<file path="config.mk">
export PLATFORM = asap7
export DESIGN_NAME = mips_instr_encoder
export DESIGN_NICKNAME = d
export VERILOG_FILES = /design/src/rtl/mips_instr_encoder.sv
export SDC_FILE = /design/constraint.sdc
export NUM_CORES = 1
export LEC_CHECK = 0
export BUFFER_PORTS_ARGS = -buffer_cell BUFx2_ASAP7_75t_R
export CORE_MARGIN = 2.5
export CORE_UTILIZATION = 25
export CORNER = BC
export CTS_CLUSTER_SIZE = 14
export DETAILED_ROUTE_END_ITERATION = 8
export PLACE_DENSITY_LB_ADDON = 0.15
export SLEW_MARGIN = 20
export SYNTH_ARGS = -nofsm -noshare
export SYNTH_HDL_FRONTEND = slang
export SYNTH_HIERARCHICAL = 1
export SYNTH_MINIMUM_KEEP_SIZE = 0
export SYNTH_SLANG_ARGS = --single-unit
</file>
<file path="constraint.sdc">
# times in ps, capacitances in fF
create_clock -name clk -period 195 [get_ports clk]
set_clock_uncertainty 5 [all_clocks]
set_input_delay 9.75 -clock clk [delete_from_list [all_inputs] [get_ports clk]]
set_output_delay 9.75 -clock clk [all_outputs]
set_load 0.5 [all_outputs]
</file>
<file path="src/rtl/mips_instr_encoder.sv">
// Encodes decoded MIPS descriptors (R-type, ADDI, ORI, ANDI, LUI, LW, BNE, BEQ) into 32-bit words with a word address.
// Latency: one cycle from input handshake to out_valid (word visible after the accepting edge).
// Backpressure: in_ready = FIFO not full (registered state only); INSTR_ENC_NOP_EN makes kind 8 a legal NOP.

module mips_instr_encoder_fifo #(
  parameter int W = 32
) (
  input  logic         clk,
  input  logic         reset,
  input  logic         push_i,
  input  logic         pop_i,
  input  logic [W-1:0] dat_i,
  output logic         vld_o,
  output logic         rdy_o,
  output logic [W-1:0] dat_o
);
  // Two-entry FIFO, 1-bit pointers; head reads as zero when empty.
  logic [W-1:0] mem_q [2];
  logic         wr_ptr_q, wr_ptr_d;
  logic         rd_ptr_q, rd_ptr_d;
  logic [1:0]   count_q, count_d;
  logic         do_push, do_pop;

  assign rdy_o   = (count_q != 2'd2);
  assign vld_o   = (count_q != 2'd0);
  assign do_push = push_i && rdy_o;
  assign do_pop  = pop_i && vld_o;
  assign dat_o   = vld_o ? mem_q[rd_ptr_q] : '0;

  always_comb begin
    wr_ptr_d = wr_ptr_q;
    rd_ptr_d = rd_ptr_q;
    count_d  = count_q;
    if (do_push) wr_ptr_d = ~wr_ptr_q;
    if (do_pop)  rd_ptr_d = ~rd_ptr_q;
    case ({do_push, do_pop})
      2'b10:   count_d = count_q + 2'd1;
      2'b01:   count_d = count_q - 2'd1;
      default: count_d = count_q;
    endcase
  end

  always_ff @(posedge clk) begin
    if (!reset) begin
      wr_ptr_q <= 1'b0;
      rd_ptr_q <= 1'b0;
      count_q  <= 2'd0;
    end else begin
      wr_ptr_q <= wr_ptr_d;
      rd_ptr_q <= rd_ptr_d;
      count_q  <= count_d;
    end
  end

  always_ff @(posedge clk) begin
    if (do_push) mem_q[wr_ptr_q] <= dat_i;
  end
endmodule

module mips_instr_encoder #(
  parameter int ADDR_WIDTH = 8,
  parameter int START_ADDR = 0
) (
  input  logic                  clk,
  input  logic                  reset,
  input  logic                  in_valid,
  output logic                  in_ready,
  input  logic [3:0]            in_kind,
  input  logic [4:0]            in_rs,
  input  logic [4:0]            in_rt,
  input  logic [4:0]            in_rd,
  input  logic [4:0]            in_shamt,
  input  logic [5:0]            in_funct,
  input  logic [15:0]           in_imm,
  output logic                  out_valid,
  input  logic                  out_ready,
  output logic [31:0]           out_instr,
  output logic [ADDR_WIDTH-1:0] out_addr,
  output logic                  err_illegal,
  output logic [7:0]            illegal_count
);
  typedef enum logic [3:0] {
    K_RTYPE = 4'd0,
    K_ADDI  = 4'd1,
    K_ORI   = 4'd2,
    K_ANDI  = 4'd3,
    K_LUI   = 4'd4,
    K_LW    = 4'd5,
    K_BNE   = 4'd6,
    K_BEQ   = 4'd7,
    K_NOP   = 4'd8
  } kind_e;

  localparam logic [5:0] OP_RTYPE = 6'h00;
  localparam logic [5:0] OP_ADDI  = 6'h08;
  localparam logic [5:0] OP_ORI   = 6'h0d;
  localparam logic [5:0] OP_ANDI  = 6'h0c;
  localparam logic [5:0] OP_LUI   = 6'h0f;
  localparam logic [5:0] OP_LW    = 6'h23;
  localparam logic [5:0] OP_BNE   = 6'h05;
  localparam logic [5:0] OP_BEQ   = 6'h04;

  localparam logic [ADDR_WIDTH-1:0] ADDR_RST = ADDR_WIDTH'(START_ADDR);
  localparam logic [ADDR_WIDTH-1:0] ADDR_ONE = ADDR_WIDTH'(1);

  logic [31:0]           enc_word;
  logic                  enc_legal;
  logic                  accept, push, pop;
  logic                  fifo_rdy, fifo_vld;
  logic [ADDR_WIDTH-1:0] addr_q, addr_d;
  logic                  err_q, err_d;
  logic [7:0]            ill_cnt_q, ill_cnt_d;

  always_comb begin
    enc_legal = 1'b1;
    enc_word  = '0;
    case (kind_e'(in_kind))
      K_RTYPE: enc_word = {OP_RTYPE, in_rs, in_rt, in_rd, in_shamt, in_funct};
      K_ADDI:  enc_word = {OP_ADDI, in_rs, in_rt, in_imm};
      K_ORI:   enc_word = {OP_ORI,  in_rs, in_rt, in_imm};
      K_ANDI:  enc_word = {OP_ANDI, in_rs, in_rt, in_imm};
      K_LUI:   enc_word = {OP_LUI,  5'd0,  in_rt, in_imm};
      K_LW:    enc_word = {OP_LW,   in_rs, in_rt, in_imm};
      K_BNE:   enc_word = {OP_BNE,  in_rs, in_rt, in_imm};
      K_BEQ:   enc_word = {OP_BEQ,  in_rs, in_rt, in_imm};
`ifdef INSTR_ENC_NOP_EN
      K_NOP:   enc_word = 32'h0000_0000;
`endif
      default: enc_legal = 1'b0;
    endcase
  end

  assign accept = in_valid && in_ready;
  assign push   = accept && enc_legal;
  assign pop    = out_valid && out_ready;

  mips_instr_encoder_fifo #(.W(32)) u_fifo (
    .clk    (clk),
    .reset  (reset),
    .push_i (push),
    .pop_i  (pop),
    .dat_i  (enc_word),
    .vld_o  (fifo_vld),
    .rdy_o  (fifo_rdy),
    .dat_o  (out_instr)
  );

  assign in_ready  = fifo_rdy;
  assign out_valid = fifo_vld;

  // Illegal descriptors complete the handshake but never consume an address.
  always_comb begin
    addr_d    = addr_q;
    err_d     = err_q;
    ill_cnt_d = ill_cnt_q;
    if (pop) addr_d = addr_q + ADDR_ONE;
    if (accept && !enc_legal) begin
      err_d = 1'b1;
      if (ill_cnt_q != 8'hFF) ill_cnt_d = ill_cnt_q + 8'd1;
    end
  end

  always_ff @(posedge clk) begin
    if (!reset) begin
      addr_q    <= ADDR_RST;
      err_q     <= 1'b0;
      ill_cnt_q <= 8'd0;
    end else begin
      addr_q    <= addr_d;
      err_q     <= err_d;
      ill_cnt_q <= ill_cnt_d;
    end
  end

  assign out_addr      = addr_q;
  assign err_illegal   = err_q;
  assign illegal_count = ill_cnt_q;
endmodule
</file>
==> run_results.csv, run 1 <==
group,metric,value,unit
outcome,outcome,"finished with violations",
outcome,violations,"negative setup slack",
worst_setup_path,cp-start-kind,"flop",
grt,grt_pass1_vias,4642,
logic_synthesis,ys_seq_elements,86,
timing,min_period,204,ps
floorplan,die_y,20.6,microns
clock_tree,cts_max_level,3,
timing,finalSetupTns,-382,ps
route,firstDrtPassIters,2,
power_and_ir_drop,power.internal,0.00152,W
place,pre_cts_ws,8.41,ps
final_layout,regArea,25.1,sq um
power_and_ir_drop,max-vdd-ir-drop,0.00732,V
power_and_ir_drop,sequentialPowerShare,0.477,
final_layout,fillers,1218,
logic_synthesis,yosysUniqueCellTypes,30,
grt,grtUsageTotal,0.0429,
clock_tree,insertion_delay,50,ps
place,io_buffers,100,
power_and_ir_drop,swShare,0.283,
floorplan,die_area,425,sq um
floorplan,start_util,0.254,
worst_setup_path,criticalPathCategory,"flop to flop",
floorplan,die_x,20.6,microns
power_and_ir_drop,power_density,24700,nW/um^2
clock_tree,clk_pin_slew,23,ps
min_path,min_path_type,"input port to flop",
power_and_ir_drop,p_leak,57.4,nW
logic_synthesis,synthSimpleGateAreaFrac,0.241,
clock_tree,clock_sinks,86,
grt,grt_max_degree,39,
final_layout,drive_gt1_frac,0.513,
logic_synthesis,synthCells,485,
timing,rsz0062_at_grt,"yes",
route,routed_wl,1680,microns
final_layout,finish.net_count,768,
final_layout,multi_input_area,30.2,sq um
timing,maxSlewHeadroom,0.858,
logic_synthesis,synth_comb_area_leader,"compound AO/OA/AOI/OAI gates",
route,drc,0,
route,drtIter0Drc,81,
final_layout,area_growth,41.5,%
final_layout,design_area,86.1,sq um
final_layout,n_antenna_cell,0,
route,wire_per_inst,2.01,microns
clock_tree,numCtsBuffers,9,
logic_synthesis,synthAdderAreaFrac,0,
worst_setup_path,worstPathRequired,232,ps
floorplan,fp-row-count,57,
timing,postLayoutSetupSlackWorst,-9.08,ps
timing,post-route-period-util,1.05,
timing,slew_violations,0,
logic_synthesis,syn_avg_cell_area,0.126,sq um
timing,finalHoldViolCount,0,
run,max_cap_violations,0,
place,routabilityCongestion,0.514,
logic_synthesis,synth.cell_area,60.9,sq um
route,via_count,4938,
power_and_ir_drop,p_clk_frac,0.255,
clock_tree,clockBufferDepth,2,
floorplan,core,239,sq um
timing,setup_viol,80,
timing,holdWs,2.78,ps
timing,tightest_slew,45.5,ps
route,vias_per_cell,5.90,
logic_synthesis,synth-compound-area-share,0.245,
logic_synthesis,seq_area_frac_synth,0.412,
final_layout,final_util,0.360,
clock_tree,cts_root_buf,"BUFx4",
logic_synthesis,synth_xor_area_frac,0.00527,
worst_setup_path,worstPathMaxFanout,6,
power_and_ir_drop,p_sw,0.000601,W
grt,overflow,0,
grt,grt_pass1_wl,2350,microns
worst_setup_path,worstPathArrival,241,ps
place,dp_hpwl,1090,microns
route,ant_nets,0,
timing,timing.fmax,4.90,GHz
logic_synthesis,synth_warnings,33,
clock_tree,cts_tree,"done",
floorplan,io_pins,101,
worst_setup_path,cp-end-kind,"flop",
power_and_ir_drop,comb_power_share,0.268,
place,place_area,70.9,sq um
==> cell families after synthesis <==
logic type	count (synthesis)
compound gates	141
xor+xnor	2
buf+inv	90
flops	86
other cells	1
simple gates	165
==> power by group through the flow <==
stage	combinational [W]	clock, W	sequential (W)
2_1_floorplan	0.000397	0	0.00103
3_5_place_dp	0.000469	0	0.00104
6_report	0.000569	0.000542	0.00101
5_1_grt	0.000601	0.000570	0.00102
4_1_cts	0.000539	0.000552	0.00101
3_3_place_gp	0.000465	0	0.00104
==> through the flow <==
stage | cells | total power (W)
6_report | 837 | 0.00212
5_1_grt | 837 | 0.00219
4_1_cts | 815 | 0.00210
3_5_place_dp | 692 | 0.00151
3_3_place_gp | 692 | 0.00150
2_1_floorplan | 486 | 0.00143
==> registers in the layout, summed over array words and instances (netlist names), named ones only <==
| signal | flops |
|---|---|
| err_illegal | 1 |
| u_fifo/wr_ptr_q | 1 |
| u_fifo/rd_ptr_q | 1 |
| out_addr | 8 |
| u_fifo/mem_q | 64 |
| illegal_count | 8 |
| u_fifo/count_q | 2 |
==> metal layers <==
layer | vias to the layer above | GRT usage | wire (microns)
M7 | - | 0 | 0
M6 | 0 | 0 | 0
M5 | 0 | 0.0167 | 74
M4 | 63 | 0.0244 | 151
M3 | 206 | 0.0795 | 761
M2 | 2601 | 0.0900 | 692
M1 | 2068 | - | -
==> repair_timing <==
item / 4_1_cts / 5_1_grt
hold endpoints to repair: 82 / 1
cloned: 2 / 12
setup endpoints to repair: 33 / 94
setup buffers: 6 / 9
pin swaps: 1 / 5
hold buffers: 99 / 1
resized for setup: 41 / 38
==> synth_stat cells (all sizes together) <==
cell type | count | area [sq um]
NOR2 | 68 | 5.95
AND3 | 15 | 1.33
NAND2 | 44 | 3.85
AOI21 | 5 | 0.583
INV | 59 | 2.60
NAND3 | 1 | 0.160
AO22 | 16 | 2.10
OR2 | 3 | 0.262
OR4 | 6 | 0.627
XNOR2 | 2 | 0.321
OR5 | 1 | 0.117
OR3 | 10 | 0.919
OA211 | 37 | 4.32
OA21 | 9 | 0.919
AO21 | 68 | 6.24
AND2 | 17 | 1.49
BUF | 31 | 3.25
DFFHQN | 86 | 25.1
OAI21 | 5 | 0.583
TIELO | 1 | 0.0437
AO221 | 1 | 0.146
==> placed cells by master (no fill, tap or decap), types with 3 or more instances in the layout <==
cell / n
DFFHQNx2: 3
AND3x1: 12
OR4x1: 5
NOR2x1: 67
AO21x2: 20
OA211x2: 37
DFFHQNx1: 83
BUFx3: 48
AO21x1: 48
AO22x1: 16
BUFx12f: 9
OR3x1: 9
NAND2x2: 3
OR2x2: 3
AND2x2: 17
BUFx4: 9
OA21x2: 9
OAI21x1: 5
BUFx6f: 16
INVx1: 56
BUFx4f: 4
AND3x2: 3
AOI21x1: 5
BUFx2: 174
NAND2x1: 41
==> path summary, 6_finish.rpt <==
kind | start | endpoint | slack, ps | cells after the start
hold / removal | in_rt[0] | u_fifo/mem_q[1][16]$_DFFE_PP_ | 3 | 5
setup / recovery | u_fifo/count_q[1]$_SDFFE_PN0P_ | u_fifo/mem_q[1][22]$_DFFE_PP_ | -9 | 9
hold reg to reg | err_illegal$_SDFFE_PN0P_ | err_illegal$_SDFFE_PN0P_ | 42 | 2
setup reg to reg | u_fifo/count_q[1]$_SDFFE_PN0P_ | u_fifo/mem_q[1][22]$_DFFE_PP_ | -9 | 9
==> layout make-up <==
class                   count  area share
repair buffers            252       0.258
tie cells                   2     0.00102
well taps                 114      0.0386
multi-input cells         308       0.350
clock buffers              11      0.0208
flip-flops and latches     86       0.292
clock inverters             5     0.00863
inverters                  59      0.0306
==> worst max-delay path, stage by stage (launching register included) <==
cell and delay [ps]:
DFFHQNx2 47, BUFx3 17, INVx3 8, NAND2x2 8
AND3x2 15, OA211x2 40, BUFx6f 20, BUFx12f 13
NOR2x1 8, AO21x1 12
Note: power is estimated with default switching activity, not from simulation.
==> run 2, diff against run 1 <==
--- a/config.mk
+++ b/config.mk
@@ -5,12 +5,12 @@
 export SDC_FILE = /design/constraint.sdc
 export NUM_CORES = 1
 export LEC_CHECK = 0
-export BUFFER_PORTS_ARGS = -buffer_cell BUFx2_ASAP7_75t_R
 export CORE_MARGIN = 2.5
 export CORE_UTILIZATION = 25
 export CORNER = BC
 export CTS_CLUSTER_SIZE = 14
 export DETAILED_ROUTE_END_ITERATION = 8
+export DONT_BUFFER_PORTS = 1
 export PLACE_DENSITY_LB_ADDON = 0.15
 export SLEW_MARGIN = 20
 export SYNTH_ARGS = -nofsm -noshare
==> run 2 against run 1 <==
Net effect: the run now ends clean; maximum frequency increased by 4.7%; sequential power is essentially flat; sequential share of layout area grew 3.5 points; setup slack better by 9.3 ps; via count down 10%; combinational power down 11%; clock power is 12% higher; critical path depth is 1 lower; sequential cell count unchanged; first-iteration DRC count shrank 22%; cell count fell by 11%; critical path type unchanged; critical endpoint is now u_fifo/mem_q[1][0]$_DFFE_PP_; largest cell class unchanged.
==> run_results.csv, run 2 (synthesis gave the netlist of run 1 again) <==
group,metric,value,unit
worst_setup_path,cp_slowest_cell,"DFFHQNx2",
timing,slew_violations,0,
floorplan,die_area,425,sq um
clock_tree,numCtsBuffers,9,
power_and_ir_drop,power_density,27600,nW/um^2
route,dr_wl_m3,710,microns
place,place_area,63.9,sq um
timing,holdWs,3.28,ps
timing,timing.fmax,5.13,GHz
floorplan,fp-row-count,57,
clock_tree,cts_tree,"done",
route,ant_nets,0,
power_and_ir_drop,swShare,0.263,
timing,min_period,195,ps
worst_setup_path,slowest_delay,53,ps
min_path,min_to,"u_fifo/mem_q[1][26]$_DFFE_PP_",
clock_tree,clock_sinks,86,
floorplan,start_util,0.254,
power_and_ir_drop,power.internal,0.00157,W
power_and_ir_drop,p_leak,48.7,nW
worst_setup_path,worstPathArrival,238,ps
final_layout,finish.net_count,675,
worst_setup_path,worstPathRequired,238,ps
floorplan,io_pins,101,
power_and_ir_drop,p_clk_frac,0.286,
worst_setup_path,critPathTopFamily,"flip-flops",
power_and_ir_drop,max-vdd-ir-drop,0.00648,V
place,routabilityCongestion,0.515,
clock_tree,clockBufferDepth,2,
worst_setup_path,critPathBufInv,3,
grt,grt_pass1_wl,2340,microns
final_layout,final_cell_mix,"BUFx2, DFFHQNx1, NOR2x1, INVx1, AO21x1",
timing,postLayoutSetupSlackWorst,0.175,ps
timing,setup_viol,0,
min_path,worstHoldPathCells,5,
grt,grt_pass1_vias,4455,
route,drtIter0Drc,63,
worst_setup_path,crit_chain,"BUFx6f -> NAND2x2 -> AND3x2 -> OA211x2 -> BUFx6f -> BUFx6f -> NOR2x1 -> AO21x1",
power_and_ir_drop,comb_power_share,0.237,
place,dp_cells,595,
timing,tightest_slew,73.1,ps
clock_tree,clk_pin_slew,21,ps
worst_setup_path,startpoint,"u_fifo/count_q[0]$_SDFFE_PN0P_",
timing,maxSlewHeadroom,0.772,
final_layout,layout.cells.non_filler,744,
worst_setup_path,timing.rr.end,"u_fifo/mem_q[1][0]$_DFFE_PP_",
worst_setup_path,crit_cells,8,
clock_tree,insertion_delay,48,ps
route,routed-wl-m4,150,microns
floorplan,core,239,sq um
worst_setup_path,cp-end-kind,"flop",
route,wire_per_inst,2.09,microns
worst_setup_path,worstPathMaxFanout,7,
final_layout,area_growth,26.5,%
worst_setup_path,path_common_cell,"BUFx6f",
final_layout,largest_register_ffs,64,
place,dp_hpwl,1070,microns
worst_setup_path,cp-start-kind,"flop",
timing,finalHoldViolCount,0,
min_path,worstHoldStart,"in_kind[1]",
min_path,min_path_type,"input port to flop",
route,routed_wl,1550,microns
timing,post-route-period-util,0.999,
final_layout,final_common_cell,"BUFx2",
route,wl_m2,618,microns
place,pre_cts_ws,8.23,ps
worst_setup_path,r2r_start,"u_fifo/count_q[0]$_SDFFE_PN0P_",
route,drc,0,
route,via_count,4430,
timing,finalSetupTns,0,ps
power_and_ir_drop,p_sw,0.000559,W
outcome,outcome,"finished clean",
route,firstDrtPassIters,2,
worst_setup_path,regToRegSetupSlack,0.2,ps
run,max_cap_violations,0,
clock_tree,cts_root_buf,"BUFx4",
power_and_ir_drop,sequentialPowerShare,0.477,
floorplan,die_y,20.6,microns
grt,grt_max_degree,43,
route,vias_per_cell,5.95,
worst_setup_path,criticalPathCategory,"flop to flop",
worst_setup_path,r2r_cells,8,
grt,grtUsageTotal,0.0436,
final_layout,regMostFlops,"u_fifo/mem_q",
place,io_buffers,0,
floorplan,die_x,20.6,microns
final_layout,fillers,1135,
final_layout,drive_gt1_frac,0.437,
final_layout,design_area,77.0,sq um
grt,overflow,0,
timing,rsz0062_at_grt,"yes",
clock_tree,cts_max_level,3,
final_layout,n_antenna_cell,0,
-- run 2: how the worst max path moves through the flow --
stage               slack, ps                       endpoint
finish                    0.2   u_fifo/mem_q[1][0]$_DFFE_PP_
global route               -4   u_fifo/mem_q[1][0]$_DFFE_PP_
CTS                       0.9                  out_instr[14]
detailed placement          8  illegal_count[6]$_SDFFE_PN0P_
global placement           11  u_fifo/mem_q[1][25]$_DFFE_PP_
floorplan                  -6   u_fifo/wr_ptr_q$_SDFFE_PN0P_
-- run 2: metal layers --
layer	GRT usage	vias up	share of wire
M7	0	-	0
M5	0.0169	0	0.046
M4	0.0257	62	0.097
M6	0	0	0
M2	0.0857	2301	0.40
M1	-	1882	-
M3	0.0851	185	0.46
-- run 2: final cells by class --
type / count / area, sq um / share of cell area
Sequential cell: 86 / 25.1 / 0.326
Clock buffer: 15 / 2.57 / 0.0333
Tie cell: 2 / 0.0875 / 0.00114
Tap cell: 114 / 3.32 / 0.0432
Timing Repair Buffer: 159 / 13.1 / 0.170
Multi-Input combinational cell: 308 / 30.1 / 0.391
Clock inverter: 1 / 0.102 / 0.00133
Inverter: 59 / 2.61 / 0.0339
-- run 2: repair_timing --
item                       4_1_cts  5_1_grt
gates cloned                     1        1
gates resized for setup          7        7
hold endpoints to repair        84        0
setup buffers                    2        7
pin swaps                        0        2
setup endpoints to repair       32       33
hold buffers                   123        0
-- run 2: power by group through the flow --
stage	clock network, W	logic, W	registers [W]
6_report	0.000607	0.000504	0.00101
2_1_floorplan	0	0.000397	0.00103
4_1_cts	0.000617	0.000500	0.00102
3_3_place_gp	0	0.000419	0.00104
5_1_grt	0.000638	0.000535	0.00102
3_5_place_dp	0	0.000422	0.00104
-- run 2: worst reg2reg max path: stages (launching register included) --
cell	delay, ps
DFFHQNx2	53
BUFx6f	18
NAND2x2	10
AND3x2	23
OA211x2	27
BUFx6f	18
BUFx6f	16
NOR2x1	8
AO21x1	16
-- run 2: through the flow --
step	util	power (W)
after floorplan	-	0.00143
after global routing	0.322	0.00220
after CTS	0.317	0.00213
final	0.322	0.00212
after global placement	0.267	0.00146
after detailed placement	0.267	0.00146
==> run 3, diff against run 2 <==
--- a/config.mk
+++ b/config.mk
@@ -12,6 +12,7 @@
 export DETAILED_ROUTE_END_ITERATION = 8
 export DONT_BUFFER_PORTS = 1
 export PLACE_DENSITY_LB_ADDON = 0.15
+export SETUP_SLACK_MARGIN = 50.0
 export SLEW_MARGIN = 20
 export SYNTH_ARGS = -nofsm -noshare
 export SYNTH_HDL_FRONTEND = slang
==> run 3 against run 2 <==
Net effect: total power grew 1.7%; clock power shrank 6.3%; wire length grew 11%; sequential power is essentially flat; cell area grew 6.5%; largest power group unchanged; highest routed layer unchanged; critical endpoint is now u_fifo/mem_q[1][25]$_DFFE_PP_.
==> run_results.csv, run 3 (synthesis gave the netlist of run 1 again) <==
group,metric,value,unit
route,wire_per_inst,2.25,microns
route,vias_per_cell,6.10,
timing,maxSlewHeadroom,0.812,
timing,min_period,193,ps
outcome,outcome,"finished clean",
final_layout,drive_gt1_frac,0.492,
timing,setup_viol,0,
final_layout,largest_register_ffs,64,
worst_setup_path,criticalPathCategory,"flop to flop",
floorplan,die_x,20.6,microns
timing,rsz0062_at_grt,"yes",
clock_tree,cts_max_level,3,
place,dp_hpwl,1070,microns
grt,grt_max_degree,53,
grt,grtUsageTotal,0.0476,
final_layout,n_antenna_cell,0,
floorplan,core,239,sq um
clock_tree,numCtsBuffers,9,
worst_setup_path,cp-start-kind,"flop",
final_layout,area_growth,34.7,%
worst_setup_path,worstPathMaxFanout,7,
min_path,min_path_type,"input port to flop",
grt,grt_pass1_vias,4509,
floorplan,start_util,0.254,
power_and_ir_drop,p_clk_frac,0.263,
route,drtIter0Drc,137,
power_and_ir_drop,comb_power_share,0.259,
worst_setup_path,slowest_delay,45,ps
clock_tree,cts_root_buf,"BUFx4",
power_and_ir_drop,max-vdd-ir-drop,0.00560,V
route,drc,0,
route,via_count,4663,
timing,tightest_slew,60.0,ps
worst_setup_path,cp_slowest_cell,"DFFHQNx2",
final_layout,final_common_cell,"BUFx2",
clock_tree,cts_tree,"done",
route,firstDrtPassIters,4,
final_layout,finish.net_count,696,
run,max_cap_violations,0,
grt,grt_pass1_wl,2540,microns
clock_tree,clk_pin_slew,22,ps
final_layout,regMostFlops,"u_fifo/mem_q",
clock_tree,insertion_delay,48,ps
final_layout,final_cell_mix,"BUFx2, DFFHQNx1, INVx1, NOR2x1, AO21x1",
final_layout,layout.cells.non_filler,764,
floorplan,die_area,425,sq um
power_and_ir_drop,power_density,26300,nW/um^2
power_and_ir_drop,power.internal,0.00157,W
place,dp_cells,592,
floorplan,fp-row-count,57,
clock_tree,clock_sinks,86,
power_and_ir_drop,p_leak,54.3,nW
timing,slew_violations,0,
worst_setup_path,cp-end-kind,"flop",
clock_tree,clockBufferDepth,2,
power_and_ir_drop,sequentialPowerShare,0.478,
route,ant_nets,0,
worst_setup_path,worstPathArrival,229,ps
route,routed_wl,1720,microns
timing,finalHoldViolCount,0,
place,io_buffers,0,
timing,postLayoutSetupSlackWorst,1.81,ps
power_and_ir_drop,swShare,0.273,
power_and_ir_drop,p_sw,0.000591,W
place,routabilityCongestion,0.506,
grt,overflow,0,
timing,post-route-period-util,0.991,
worst_setup_path,crit_chain,"BUFx3 -> NAND2x2 -> AND3x4 -> OA211x2 -> BUFx6f -> BUFx12f -> NOR2x1 -> AO21x1",
place,pre_cts_ws,7.67,ps
worst_setup_path,worstPathRequired,231,ps
floorplan,die_y,20.6,microns
timing,timing.fmax,5.18,GHz
floorplan,io_pins,101,
-- run 3: cell types whose count changed in the layout (fill, tap and decap cells not counted), sizes merged --
cell,delta
BUF,+18
INV,+1
OA211,+1
-- run 3: layer usage --
metal	track usage	wire, microns
M2	0.0993	700
M4	0.0228	138
M3	0.0941	815
M7	0	0
M6	0	0
M5	0.0156	65
-- run 3: through the flow --
| stage | area [sq um] | TNS [ps] | util | power, W | hold slack, ps |
|---|---|---|---|---|---|
| after global placement | 63.6 | 0 | 0.266 | 0.00146 | 7.35 |
| after detailed placement | 63.6 | 0 | 0.266 | 0.00146 | 7.35 |
| after CTS | 79.2 | 0 | 0.331 | 0.00213 | 0.238 |
| after floorplan | 61.3 | -260 | - | 0.00143 | 4.98 |
| final | 82.0 | 0 | 0.343 | 0.00216 | 2.15 |
| after global routing | 82.0 | -107 | 0.343 | 0.00223 | 0.206 |
-- run 3: timing repair --
item                                    CTS  global route
hold endpoints to repair                 84             1
resized for setup                        49            43
setup buffers                            15             5
cloned                                   12             3
pin swaps                                26            17
hold buffers                            121             1
endpoints found under the setup margin  120           120
-- run 3: worst max-delay path: cells and delay by family (launching register included) --
kind | cells | cell delay, ps
buffers and inverters | 3 | 51
flip-flops | 1 | 45
AO/OA/AOI/OAI | 2 | 42
AND/OR/NAND/NOR | 3 | 36
-- run 3: final timing paths --
check	depth (start not counted)	slack, ps	from	endpoint
hold reg to reg	2	43	u_fifo/mem_q[0][14]$_DFFE_PP_	u_fifo/mem_q[0][14]$_DFFE_PP_
hold / removal	5	2	in_rt[2]	u_fifo/mem_q[1][18]$_DFFE_PP_
setup reg to reg	8	2	u_fifo/count_q[0]$_SDFFE_PN0P_	u_fifo/mem_q[1][25]$_DFFE_PP_
setup / recovery	8	2	u_fifo/count_q[0]$_SDFFE_PN0P_	u_fifo/mem_q[1][25]$_DFFE_PP_
-- run 3: area by class of cell --
class,count,area (sq um)
Fill cell,1142,157
Multi-Input combinational cell,309,31.8
Tap cell,114,3.32
Clock inverter,2,0.175
Tie cell,2,0.0875
Clock buffer,13,2.26
Timing Repair Buffer,179,16.6
Inverter,59,2.67
Sequential cell,86,25.1
-- run 3: power groups by stage --
stage               Sequential, W  Clock, W  Combinational (W)
finish                    0.00103  0.000569           0.000560
global route              0.00104  0.000596           0.000591
CTS                       0.00102  0.000578           0.000533
detailed placement        0.00104         0           0.000421
global placement          0.00104         0           0.000418
floorplan                 0.00103         0           0.000399
